File: src/rtl/fir_coeff_loader.sv
// Runtime coefficient manager for the fir block.
// Signed coefficients arrive one per accepted beat on a valid/ready port and
// collect in a shadow bank. A complete load is copied atomically into the
// active bank, but only on an edge where the filter is not taking a sample.
// Loads of the wrong length are rejected and leave the active bank untouched.
module fir_coeff_loader #(
  parameter int NumTaps               = 21,
  parameter int CoefficientLengthBits = 14,
  parameter logic [NumTaps*CoefficientLengthBits-1:0] ResetCoefficients = '0
) (
  input  logic                                     clk,
  input  logic                                     rst_n,
  input  logic [CoefficientLengthBits-1:0]         cfg_data,
  input  logic                                     cfg_valid,
  input  logic                                     cfg_last,
  output logic                                     cfg_ready,
  output logic                                     cfg_error,
  input  logic                                     sample_strobe,
  output logic [NumTaps*CoefficientLengthBits-1:0] coefficients,
  output logic                                     coeff_update,
  output logic                                     busy
);

  localparam int W    = CoefficientLengthBits;
  localparam int IdxW = $clog2(NumTaps);
  localparam logic [IdxW-1:0] LastIdx = IdxW'(NumTaps - 1);

  localparam logic [1:0] IDLE    = 2'd0;
  localparam logic [1:0] LOAD    = 2'd1;
  localparam logic [1:0] DRAIN   = 2'd2;
  localparam logic [1:0] PENDING = 2'd3;

  logic [1:0]                state_q;
  logic [IdxW-1:0]           idx_q;
  logic [W-1:0]              shadow [NumTaps];
  logic [NumTaps*W-1:0]      shadow_flat;
  logic                      accept;

  // Handshake and status come straight from registered state, so cfg_ready
  // never depends on cfg_valid.
  assign cfg_ready = (state_q != PENDING);
  assign busy      = (state_q != IDLE);
  assign accept    = cfg_valid && cfg_ready;

  // Capture beats into the shadow bank; DRAIN beats are discarded.
  // NOTE: the shadow bank is reset element by element because it must read as
  // zero after reset; this keeps it in flops rather than a RAM macro.
  always_ff @(posedge clk or negedge rst_n) begin
    if (!rst_n) begin
      for (int i = 0; i < NumTaps; i++) shadow[i] <= '0;
    end else if (accept && (state_q == IDLE || state_q == LOAD)) begin
      shadow[idx_q] <= cfg_data;
    end
  end

  // Flatten the shadow bank with tap 0 in the most significant slot.
  // NOTE: the vector gets a full default before the loop so no bit is left
  // unassigned on any path, which would otherwise infer a latch.
  always_comb begin
    shadow_flat = '0;
    for (int i = 0; i < NumTaps; i++) begin
      shadow_flat[(NumTaps-i)*W-1 -: W] = shadow[i];
    end
  end

  // Load sequencing, length checking and the atomic commit to the active bank.
  // NOTE: all state here uses non-blocking assignments so every register sees
  // pre-edge values regardless of statement order.
  always_ff @(posedge clk or negedge rst_n) begin
    if (!rst_n) begin
      state_q      <= IDLE;
      idx_q        <= '0;
      coefficients <= ResetCoefficients;
      cfg_error    <= 1'b0;
      coeff_update <= 1'b0;
    end else begin
      cfg_error    <= 1'b0;
      coeff_update <= 1'b0;
      case (state_q)
        IDLE, LOAD: begin
          if (accept) begin
            if (idx_q == LastIdx) begin
              idx_q   <= '0;
              state_q <= cfg_last ? PENDING : DRAIN;
            end else if (cfg_last) begin
              // Short load: the partial shadow contents are simply abandoned;
              // a later full load overwrites every tap.
              idx_q     <= '0;
              cfg_error <= 1'b1;
              state_q   <= IDLE;
            end else begin
              idx_q   <= idx_q + 1'b1;
              state_q <= LOAD;
            end
          end
        end
        DRAIN: begin
          if (accept && cfg_last) begin
            cfg_error <= 1'b1;
            state_q   <= IDLE;
          end
        end
        PENDING: begin
          // Commit only when the filter is not consuming a sample this edge.
          if (!sample_strobe) begin
            coefficients <= shadow_flat;
            coeff_update <= 1'b1;
            state_q      <= IDLE;
          end
        end
        default: state_q <= IDLE;
      endcase
    end
  end

endmodule

File: config.mk
export PLATFORM = ihp-sg13g2
export DESIGN_NAME = fir_coeff_loader
export DESIGN_NICKNAME = d
export VERILOG_FILES = /design/src/rtl/fir_coeff_loader.sv
export SDC_FILE = /design/constraint.sdc
export NUM_CORES = 1
export LEC_CHECK = 0
export BUFFER_PORTS_ARGS = -buffer_cell sg13g2_buf_4
export CORE_ASPECT_RATIO = 1.1
export CORE_MARGIN = 20
export CORE_UTILIZATION = 56
export CTS_CLUSTER_DIAMETER = 100
export DETAILED_ROUTE_END_ITERATION = 10
export PLACE_DENSITY = 0.92
export SYNTH_ARGS = -nofsm -noshare
export SYNTH_HDL_FRONTEND = slang
export SYNTH_SLANG_ARGS = --single-unit
File: constraint.sdc
create_clock -name clk -period 1.4 [get_ports clk]
set_input_delay 0.21 -clock clk [delete_from_list [all_inputs] [get_ports clk]]
set_output_delay 0.21 -clock clk [all_outputs]
set_load 0.03 [all_outputs]
==> results.json, run 1 <==
{
  "status": "finished, violations left",
  "violations": "max-fanout violations",
  "numCtsBuffers": 92,
  "initial_utilization": 0.569,
  "grt_pass1_vias": 14600,
  "antenna_cells": 0,
  "dp_hpwl_um": 65000,
  "hold_violations": 0,
  "grt_antenna_before_repair": 0,
  "vias": 13700,
  "drt_drc_violations_left": 0,
  "wl_um": 92800,
  "cp-end-kind": "register",
  "synth.avg_cell_area_sq_um": 31.0,
  "p_sw_frac": 0.173,
  "skew_ns": 0.00834,
  "p_switching_w": 0.00810,
  "max_cap_violations": 0,
  "yosysTopAreaCell": "dfrbpq_1",
  "well_tap_count": 0,
  "path_delay_family": "simple AND/OR/NAND/NOR gates",
  "path_clk_slew_ns": 0.02,
  "grt_pass1_wl_um": 132000,
  "hold_path_class": "input port to register",
  "critPathArrivalTime_ns": 1.52,
  "clock-sinks": 597,
  "finalSetupViolCount": 0,
  "finalCriticalPeriod_ns": 1.32,
  "nets": 1968,
  "synth_nets": 1376,
  "die_area_sq_um": 98600,
  "rsz0062_at_grt": "no",
  "ys_warn_count": 1,
  "ant_nets": 0,
  "drive_gt1_frac": 0.280,
  "synth_cell_types": 25,
  "cts.path.max_buffers": 3,
  "first_pass_iters": 5,
  "overflow": 0,
  "grt_max_degree": 17,
  "crit_chain": "nor2b_2 > nand3_1 > buf_2 > nor2_2 > buf_1 > mux2_1",
  "tns_ns": 0,
  "worstPathRequired_ns": 1.60,
  "wl_per_cell_um": 47.5,
  "synth_seq_cells": 597,
  "syn2layout_area_growth_pct": 24.6,
  "p_leak_nw": 1910,
  "pwr-share-clk": 0.325,
  "crit_path_max_fanout": 6,
  "powerDensity_nw_per_um2": 895,
  "finalMaxSlewViolations": 0,
  "p_int_w": 0.0387,
  "row_count": 75,
  "path_buf_inv": 2,
  "fin_area_sq_um": 52400,
  "syn_area_sq_um": 42000,
  "yosysSeqAreaShare": 0.696,
  "seqPwrFrac": 0.598,
  "crit_type": "register to register",
  "clock_latency_ns": 0.32,
  "cpMaxStageDelayCell": "dfrbpq_1",
  "cts_tree": "built",
  "routabilityCongestion": 0.568,
  "die_h_um": 327,
  "core_area_sq_um": 73900,
  "drtIter0Drc": 772,
  "n_fill_cell": 2512,
  "place_area_sq_um": 47800,
  "fmax_mhz": 756,
  "start_kind": "register",
  "die_w_um": 301,
  "power_frac_comb": 0.077,
  "cts-root-buf": "buf_16",
  "synth_area_leaders": "dfrbpq_1, mux2_1, buf_4",
  "peakVddDrop_uv": 15300,
  "track_usage": 0.120,
  "cts-htree-levels": 4,
  "postSynthCellCount": 1357,
  "synth_top_area_frac": 0.696,
  "port_buffers": 316,
  "drv_fanout": 1,
  "critPathMaxStageDelay_ns": 0.25,
  "finalCritPeriodShare": 0.945,
  "slew_headroom": 0.858,
  "routed_via_density": 7.03,
  "worst_slew_pin_slew_ns": 0.356,
  "ios": 317
}
[stage by stage]
| step | worst slack [ns] | power, W | hold WS, ns | utilization | std cells |
|---|---|---|---|---|---|
| floorplan | 0.180 | 0.0297 | 0.299 | - | 1357 |
| global placement | 0.00497 | 0.0314 | 0.305 | 0.647 | 1840 |
| detailed placement | 0.0134 | 0.0316 | 0.308 | 0.647 | 1841 |
| CTS | 0.0338 | 0.0468 | 0.0508 | 0.707 | 1939 |
| global route | 0.00294 | 0.0478 | 0.0746 | 0.709 | 1953 |
| finish | 0.0776 | 0.0468 | 0.0941 | 0.709 | 1953 |
[state kept, by name (all words and copies together), names as in the netlist]
signal / count
coeff_update: 1
coefficients: 294
shadow: 294
cfg_error: 1
idx_q: 5
state_q: 2
[worst min-delay path, stage by stage]
cell and delay, ns:
buf_4 0.07, nand2_1 0.05, nor3_1 0.05
[final cells by class]
cell class                      instances  area [sq um]  area share
Clock buffer                           98          4420      0.0845
Timing Repair Buffer                  598          7300       0.140
Sequential cell                       597         29200       0.559
Inverter                                5          27.2    0.000520
Multi-Input combinational cell        655         11300       0.217
[path summary, 6_finish.rpt]
path | start | endpoint | slack [ns] | cells after the start
worst min-delay path | cfg_valid | cfg_error$_DFF_PN0_ | 0.09 | 3
worst max register to register | idx_q[3]$_DFFE_PN0P_ | shadow[178]$_DFFE_PN0P_ | 0.08 | 6
worst min register to register | shadow[244]$_DFFE_PN0P_ | coefficients[244]$_DFFE_PN0P_ | 0.31 | 1
worst max-delay path | idx_q[3]$_DFFE_PN0P_ | shadow[178]$_DFFE_PN0P_ | 0.08 | 6
min in group asynchronous | rst_n | coefficients[165]$_DFFE_PN0P_ | 0.30 | 2
max in group asynchronous | rst_n | coefficients[101]$_DFFE_PN0P_ | 0.51 | 5
[cells by family after synthesis]
logic type                Yosys count  share of synthesized area
buffers and inverters             105                     0.0340
xor gates and xnor gates            2                   0.000691
muxes                             588                      0.254
AOI/OAI and AO/OA                  12                    0.00293
DFF                               597                      0.696
and+or+nand+nor                    53                     0.0126
[cell usage after synthesis, drive strengths merged]
master,count
or4,2
nand3,4
o21ai,4
mux2,588
dfrbpq,597
buf,100
xnor2,2
and2,1
nand2,4
nor3,6
nor2b,3
or2,2
a21oi,2
a22oi,4
a21o,2
inv,5
nor2,25
nand2b,5
nand4,1
[power by group through the flow]
stage                     clock, W  combinational (W)  sequential, W
after global placement           0            0.00337         0.0280
after detailed placement         0            0.00353         0.0281
final                       0.0152            0.00362         0.0280
after global routing        0.0158            0.00384         0.0282
after floorplan                  0            0.00176         0.0279
after CTS                   0.0152            0.00360         0.0280
[timing repair]
item / 4_1_cts / 5_1_grt
endpoints found under the hold margin: 0 / 0
setup buffers: 0 / 14
hold buffers: 0 / 0
gates resized for setup: 0 / 9
endpoints found under the setup margin: 0 / 36
[metal layers]
metal / GRT usage / vias to the layer above / routed length, um
Metal5: 0 / - / 38
Metal4: 0.00422 / 9 / 2510
Metal3: 0.193 / 300 / 42000
Metal2: 0.291 / 6968 / 48200
Metal1: - / 6450 / -
[placed cells by master, fill, tap and decap left out, drive strengths merged]
master	count
a21o	2
a21oi	2
a22oi	4
and2	1
buf	696
dfrbpq	597
inv	5
mux2	588
nand2	4
nand2b	5
nand3	4
nand4	1
nor2	25
nor2b	3
nor3	6
o21ai	4
or2	2
or4	2
xnor2	2
Power figures use the tool's default switching activity.
==> run 2, diff against run 1 <==
--- a/config.mk
+++ b/config.mk
@@ -8,10 +8,10 @@
 export BUFFER_PORTS_ARGS = -buffer_cell sg13g2_buf_4
 export CORE_ASPECT_RATIO = 1.1
 export CORE_MARGIN = 20
-export CORE_UTILIZATION = 56
+export CORE_UTILIZATION = 40
 export CTS_CLUSTER_DIAMETER = 100
 export DETAILED_ROUTE_END_ITERATION = 10
-export PLACE_DENSITY = 0.92
+export PLACE_DENSITY = 0.72
 export SYNTH_ARGS = -nofsm -noshare
 export SYNTH_HDL_FRONTEND = slang
 export SYNTH_SLANG_ARGS = --single-unit
==> results.json, run 2 (synthesized netlist as in run 1, its figures left out) <==
{
  "cp-end-kind": "register",
  "finish.utilization": 0.508,
  "wl_um": 87500,
  "cts_tree": "built",
  "clock-sinks": 597,
  "cts-root-buf": "buf_16",
  "hold_path_class": "input port to register",
  "crit_type": "register to register",
  "critPathArrivalTime_ns": 1.58,
  "power_w": 0.0470,
  "grt_pass1_wl_um": 125000,
  "routabilityCongestion": 0.588,
  "powerDensity_nw_per_um2": 891,
  "die_w_um": 349,
  "finalCritPeriodShare": 0.983,
  "well_tap_count": 0,
  "core_area_sq_um": 104000,
  "wl_per_cell_um": 44.7,
  "whs_endpoint": "cfg_error$_DFF_PN0_",
  "fmax_mhz": 727,
  "r2r_start": "state_q[1]$_DFFE_PN0P_",
  "whs_path_depth": 3,
  "ff2ff_path_depth": 5,
  "p_leak_nw": 3710,
  "die_area_sq_um": 133000,
  "overflow": 0,
  "hold_violations": 0,
  "drive_gt1_frac": 0.286,
  "first_pass_iters": 4,
  "drv_fanout": 1,
  "hp-start": "cfg_valid",
  "finalCriticalPeriod_ns": 1.38,
  "finalMaxSlewViolations": 0,
  "r2r_setup_slack_ns": 0.02,
  "dp_hpwl_um": 67400,
  "cts.path.max_buffers": 3,
  "violations": "max-fanout violations",
  "syn2layout_area_growth_pct": 25.6,
  "layout_common_cells": "dfrbpq_1, mux2_1, buf_4, buf_1, buf_16",
  "drtIter0Drc": 504,
  "grt_antenna_before_repair": 0,
  "initial_utilization": 0.405,
  "numCtsBuffers": 95,
  "ios": 317,
  "route.metal3.wl_um": 48800,
  "peakVddDrop_uv": 17500,
  "r2r_end": "shadow[254]$_DFFE_PN0P_",
  "nets": 1968,
  "row_count": 89,
  "skew_ns": 0.00815,
  "top_layer_used": "Metal4",
  "finalSetupViolCount": 0,
  "path_clk_slew_ns": 0.02,
  "start_kind": "register",
  "worst_slew_pin_slew_ns": 0.386,
  "worstPathRequired_ns": 1.60,
  "status": "finished, violations left",
  "ant_nets": 0,
  "cts-htree-levels": 4,
  "slew_headroom": 0.846,
  "track_usage": 0.0857,
  "clock_latency_ns": 0.33,
  "die_h_um": 380,
  "antenna_cells": 0,
  "drt_drc_violations_left": 0,
  "worstSetupStartpoint": "state_q[1]$_DFFE_PN0P_",
  "grt_pass1_vias": 14300,
  "top_regs": "coefficients: 294 flops, shadow: 294 flops, idx_q: 5 flops",
  "rsz0062_at_grt": "no",
  "port_buffers": 316,
  "wl_metal2_um": 37800,
  "final_common_cell": "dfrbpq_1",
  "n_fill_cell": 5164,
  "routed_via_density": 6.37,
  "vias": 12500,
  "wl_metal4_um": 867,
  "max_cap_violations": 0,
  "grt_max_degree": 17,
  "crit_path_max_fanout": 7
}
==> run 2: how the worst max path moves through the flow <==
stage / end / slack [ns] / cells past startpoint
2_1_floorplan: coefficients[244]$_DFFE_PN0P_ / 0.18 / 8
3_3_place_gp: shadow[77]$_DFFE_PN0P_ / -0.02 / 7
3_5_place_dp: shadow[27]$_DFFE_PN0P_ / -0.08 / 6
4_1_cts: shadow[71]$_DFFE_PN0P_ / 0.04 / 6
5_1_grt: shadow[289]$_DFFE_PN0P_ / 0.0009 / 5
6_report: shadow[254]$_DFFE_PN0P_ / 0.02 / 5
==> run 2: timing repair <==
action	in CTS	in global routing
hold buffers	0	0
resized for setup	0	1
setup endpoints to repair	0	14
setup buffers	0	1
==> run 2: cell type report <==
cell class / count / area, sq um / share of cell area
Clock buffer: 101 / 4580 / 0.0868
Clock inverter: 3 / 20.0 / 0.000378
Inverter: 5 / 27.2 / 0.000516
Multi-Input combinational cell: 655 / 11300 / 0.215
Sequential cell: 597 / 29200 / 0.554
Timing Repair Buffer: 595 / 7540 / 0.143
==> run 2: metrics by stage <==
step | instance area (sq um) | instances | setup slack, ns | setup TNS, ns | hold slack [ns]
detailed placement | 48200 | 1851 | -0.0835 | -2.30 | 0.307
CTS | 52800 | 1955 | 0.0407 | 0 | 0.0490
global placement | 48100 | 1849 | -0.0205 | -0.134 | 0.306
global route | 52800 | 1956 | 0.000915 | 0 | 0.0457
floorplan | 42000 | 1357 | 0.180 | 0 | 0.299
finish | 52800 | 1956 | 0.0239 | 0 | 0.0828
==> run 2: power by group <==
part / switching, W / internal, W
Sequential: 0.00128 / 0.0267
Combinational: 0.00155 / 0.00195
Clock: 0.00508 / 0.0105
Total: 0.00791 / 0.0391
==> run 2: per-layer routing <==
metal	vias up	track usage
Metal5	-	0
Metal4	0	0
Metal3	87	0.171
Metal2	5892	0.170
Metal1	6489	-
==> run 2: worst max-delay path, cell delays in order, from the launching register on <==
cell and delay (ns):
dfrbpq_1 0.23, nand2b_1 0.17, or4_1 0.30, nor2_2 0.20, buf_1 0.17, mux2_1 0.18
==> run 3, diff against run 2 <==
--- a/config.mk
+++ b/config.mk
@@ -6,7 +6,6 @@
 export NUM_CORES = 1
 export LEC_CHECK = 0
 export BUFFER_PORTS_ARGS = -buffer_cell sg13g2_buf_4
-export CORE_ASPECT_RATIO = 1.1
 export CORE_MARGIN = 20
 export CORE_UTILIZATION = 40
 export CTS_CLUSTER_DIAMETER = 100
==> results.json, run 3 (synthesized netlist as in run 1, its figures left out) <==
{
  "status": "finished, violations left",
  "violations": "max-fanout violations",
  "crit_path_max_fanout": 6,
  "route.metal3.wl_um": 44100,
  "drt_drc_violations_left": 0,
  "first_pass_iters": 4,
  "dp.cells": 1852,
  "drtIter0Drc": 408,
  "setup_ws_ns": 0.0772,
  "grt_max_degree": 17,
  "drive_gt1_frac": 0.294,
  "fmax_mhz": 756,
  "top_regs": "coefficients: 294 flops, shadow: 294 flops, idx_q: 5 flops",
  "peakVddDrop_uv": 9710,
  "p_leak_nw": 3720,
  "powerDensity_nw_per_um2": 882,
  "power_w": 0.0465,
  "row_count": 85,
  "core_area_sq_um": 104000,
  "finalSetupViolCount": 0,
  "die_area_sq_um": 133000,
  "grt_antenna_before_repair": 0,
  "tns_ns": 0,
  "max_cap_violations": 0,
  "antenna_cells": 0,
  "start_kind": "register",
  "clock_latency_ns": 0.35,
  "final_cell_count_no_fill": 1956,
  "cts-root-buf": "buf_16",
  "pre_cts_slack_ns": -0.105,
  "final_common_cell": "dfrbpq_1",
  "finalCriticalPeriod_ns": 1.32,
  "wl_metal2_um": 42000,
  "initial_utilization": 0.404,
  "crit_type": "register to register",
  "fin_area_sq_um": 52800,
  "die_w_um": 364,
  "port_buffers": 316,
  "vias": 12600,
  "place_area_sq_um": 48200,
  "worstPathRequired_ns": 1.61,
  "syn2layout_area_growth_pct": 25.5,
  "cts-htree-levels": 4,
  "finalMaxSlewViolations": 0,
  "nets": 1969,
  "die_h_um": 364,
  "overflow": 0,
  "clock-sinks": 597,
  "rsz0062_at_grt": "no",
  "wl_um": 86600,
  "path_clk_slew_ns": 0.03,
  "layout_common_cells": "dfrbpq_1, mux2_1, buf_4, buf_1, buf_16",
  "skew_ns": 0.0286,
  "cts_tree": "built",
  "hold_violations": 0,
  "hold_path_class": "input port to register",
  "cp-end-kind": "register",
  "grt_pass1_vias": 14200,
  "worst_slew_pin_slew_ns": 0.298,
  "ios": 317,
  "routed_via_density": 6.43,
  "routabilityCongestion": 0.579,
  "finalCritPeriodShare": 0.945,
  "grt_pass1_wl_um": 124000,
  "well_tap_count": 0,
  "slew_headroom": 0.881,
  "ant_nets": 0,
  "numCtsBuffers": 93,
  "drv_fanout": 1,
  "cts.path.max_buffers": 3,
  "wl_metal4_um": 501,
  "wl_per_cell_um": 44.3,
  "track_usage": 0.0846,
  "critPathArrivalTime_ns": 1.53,
  "dp_hpwl_um": 66300
}
run 3: cell types whose count changed in the layout (fill, tap and decap cells not counted), sizes merged:
cell,change
inv,-1
dlygate4sd3,+3
buf,-2
run 3: area by class of cell:
class | instances | area [sq um]
inverter | 5 | 27.2
clock inverter | 2 | 12.7
timing repair buffer | 598 | 7650
clock buffer | 99 | 4470
fill | 5151 | 51200
multi-input combinational | 655 | 11400
sequential | 597 | 29200
run 3: power by group:
group	switching (W)	internal, W
sequential	0.00108	0.0267
combinational	0.00157	0.00198
clock	0.00500	0.0102
run 3: worst paths after layout:
| check | start | slack [ns] | endpoint | cells after the start |
|---|---|---|---|---|
| min in group asynchronous | rst_n | 0.27 | coefficients[177]$_DFFE_PN0P_ | 2 |
| max in group asynchronous | rst_n | 0.61 | shadow[235]$_DFFE_PN0P_ | 5 |
| max | idx_q[0]$_DFFE_PN0P_ | 0.08 | shadow[32]$_DFFE_PN0P_ | 6 |
| min | cfg_last | 0.08 | cfg_error$_DFF_PN0_ | 3 |
| max reg2reg | idx_q[0]$_DFFE_PN0P_ | 0.08 | shadow[32]$_DFFE_PN0P_ | 6 |
| min reg2reg | shadow[82]$_DFFE_PN0P_ | 0.30 | coefficients[82]$_DFFE_PN0P_ | 1 |
run 3: worst max-delay path, cell delays in order, from the launching register on:
cell      delay [ns]
dfrbpq_1        0.22
inv_1           0.10
nand2_1         0.24
buf_2           0.18
nor2_2          0.14
buf_2           0.16
mux2_1          0.17
run 3: per-layer routing:
metal   vias up  track usage  part of all wire
Metal3       68        0.156              0.51
Metal2     6019        0.184              0.48
Metal5        -            0          0.000012
Metal4        2     0.000543            0.0058
Metal1     6482            -                 -
run 3: what timing repair did:
action | 4_1_cts | 5_1_grt
resized for setup | 3 | 2
hold buffers | 0 | 3
setup buffers | 0 | 0
setup endpoints to repair | 16 | 9
hold endpoints to repair | 0 | 3
run 3: stage by stage:
step,utilization,hold slack [ns]
final,0.508,0.0812
after floorplan,-,0.299
after global placement,0.463,0.303
after global routing,0.508,0.0227
after detailed placement,0.464,0.303
after CTS,0.507,0.0337
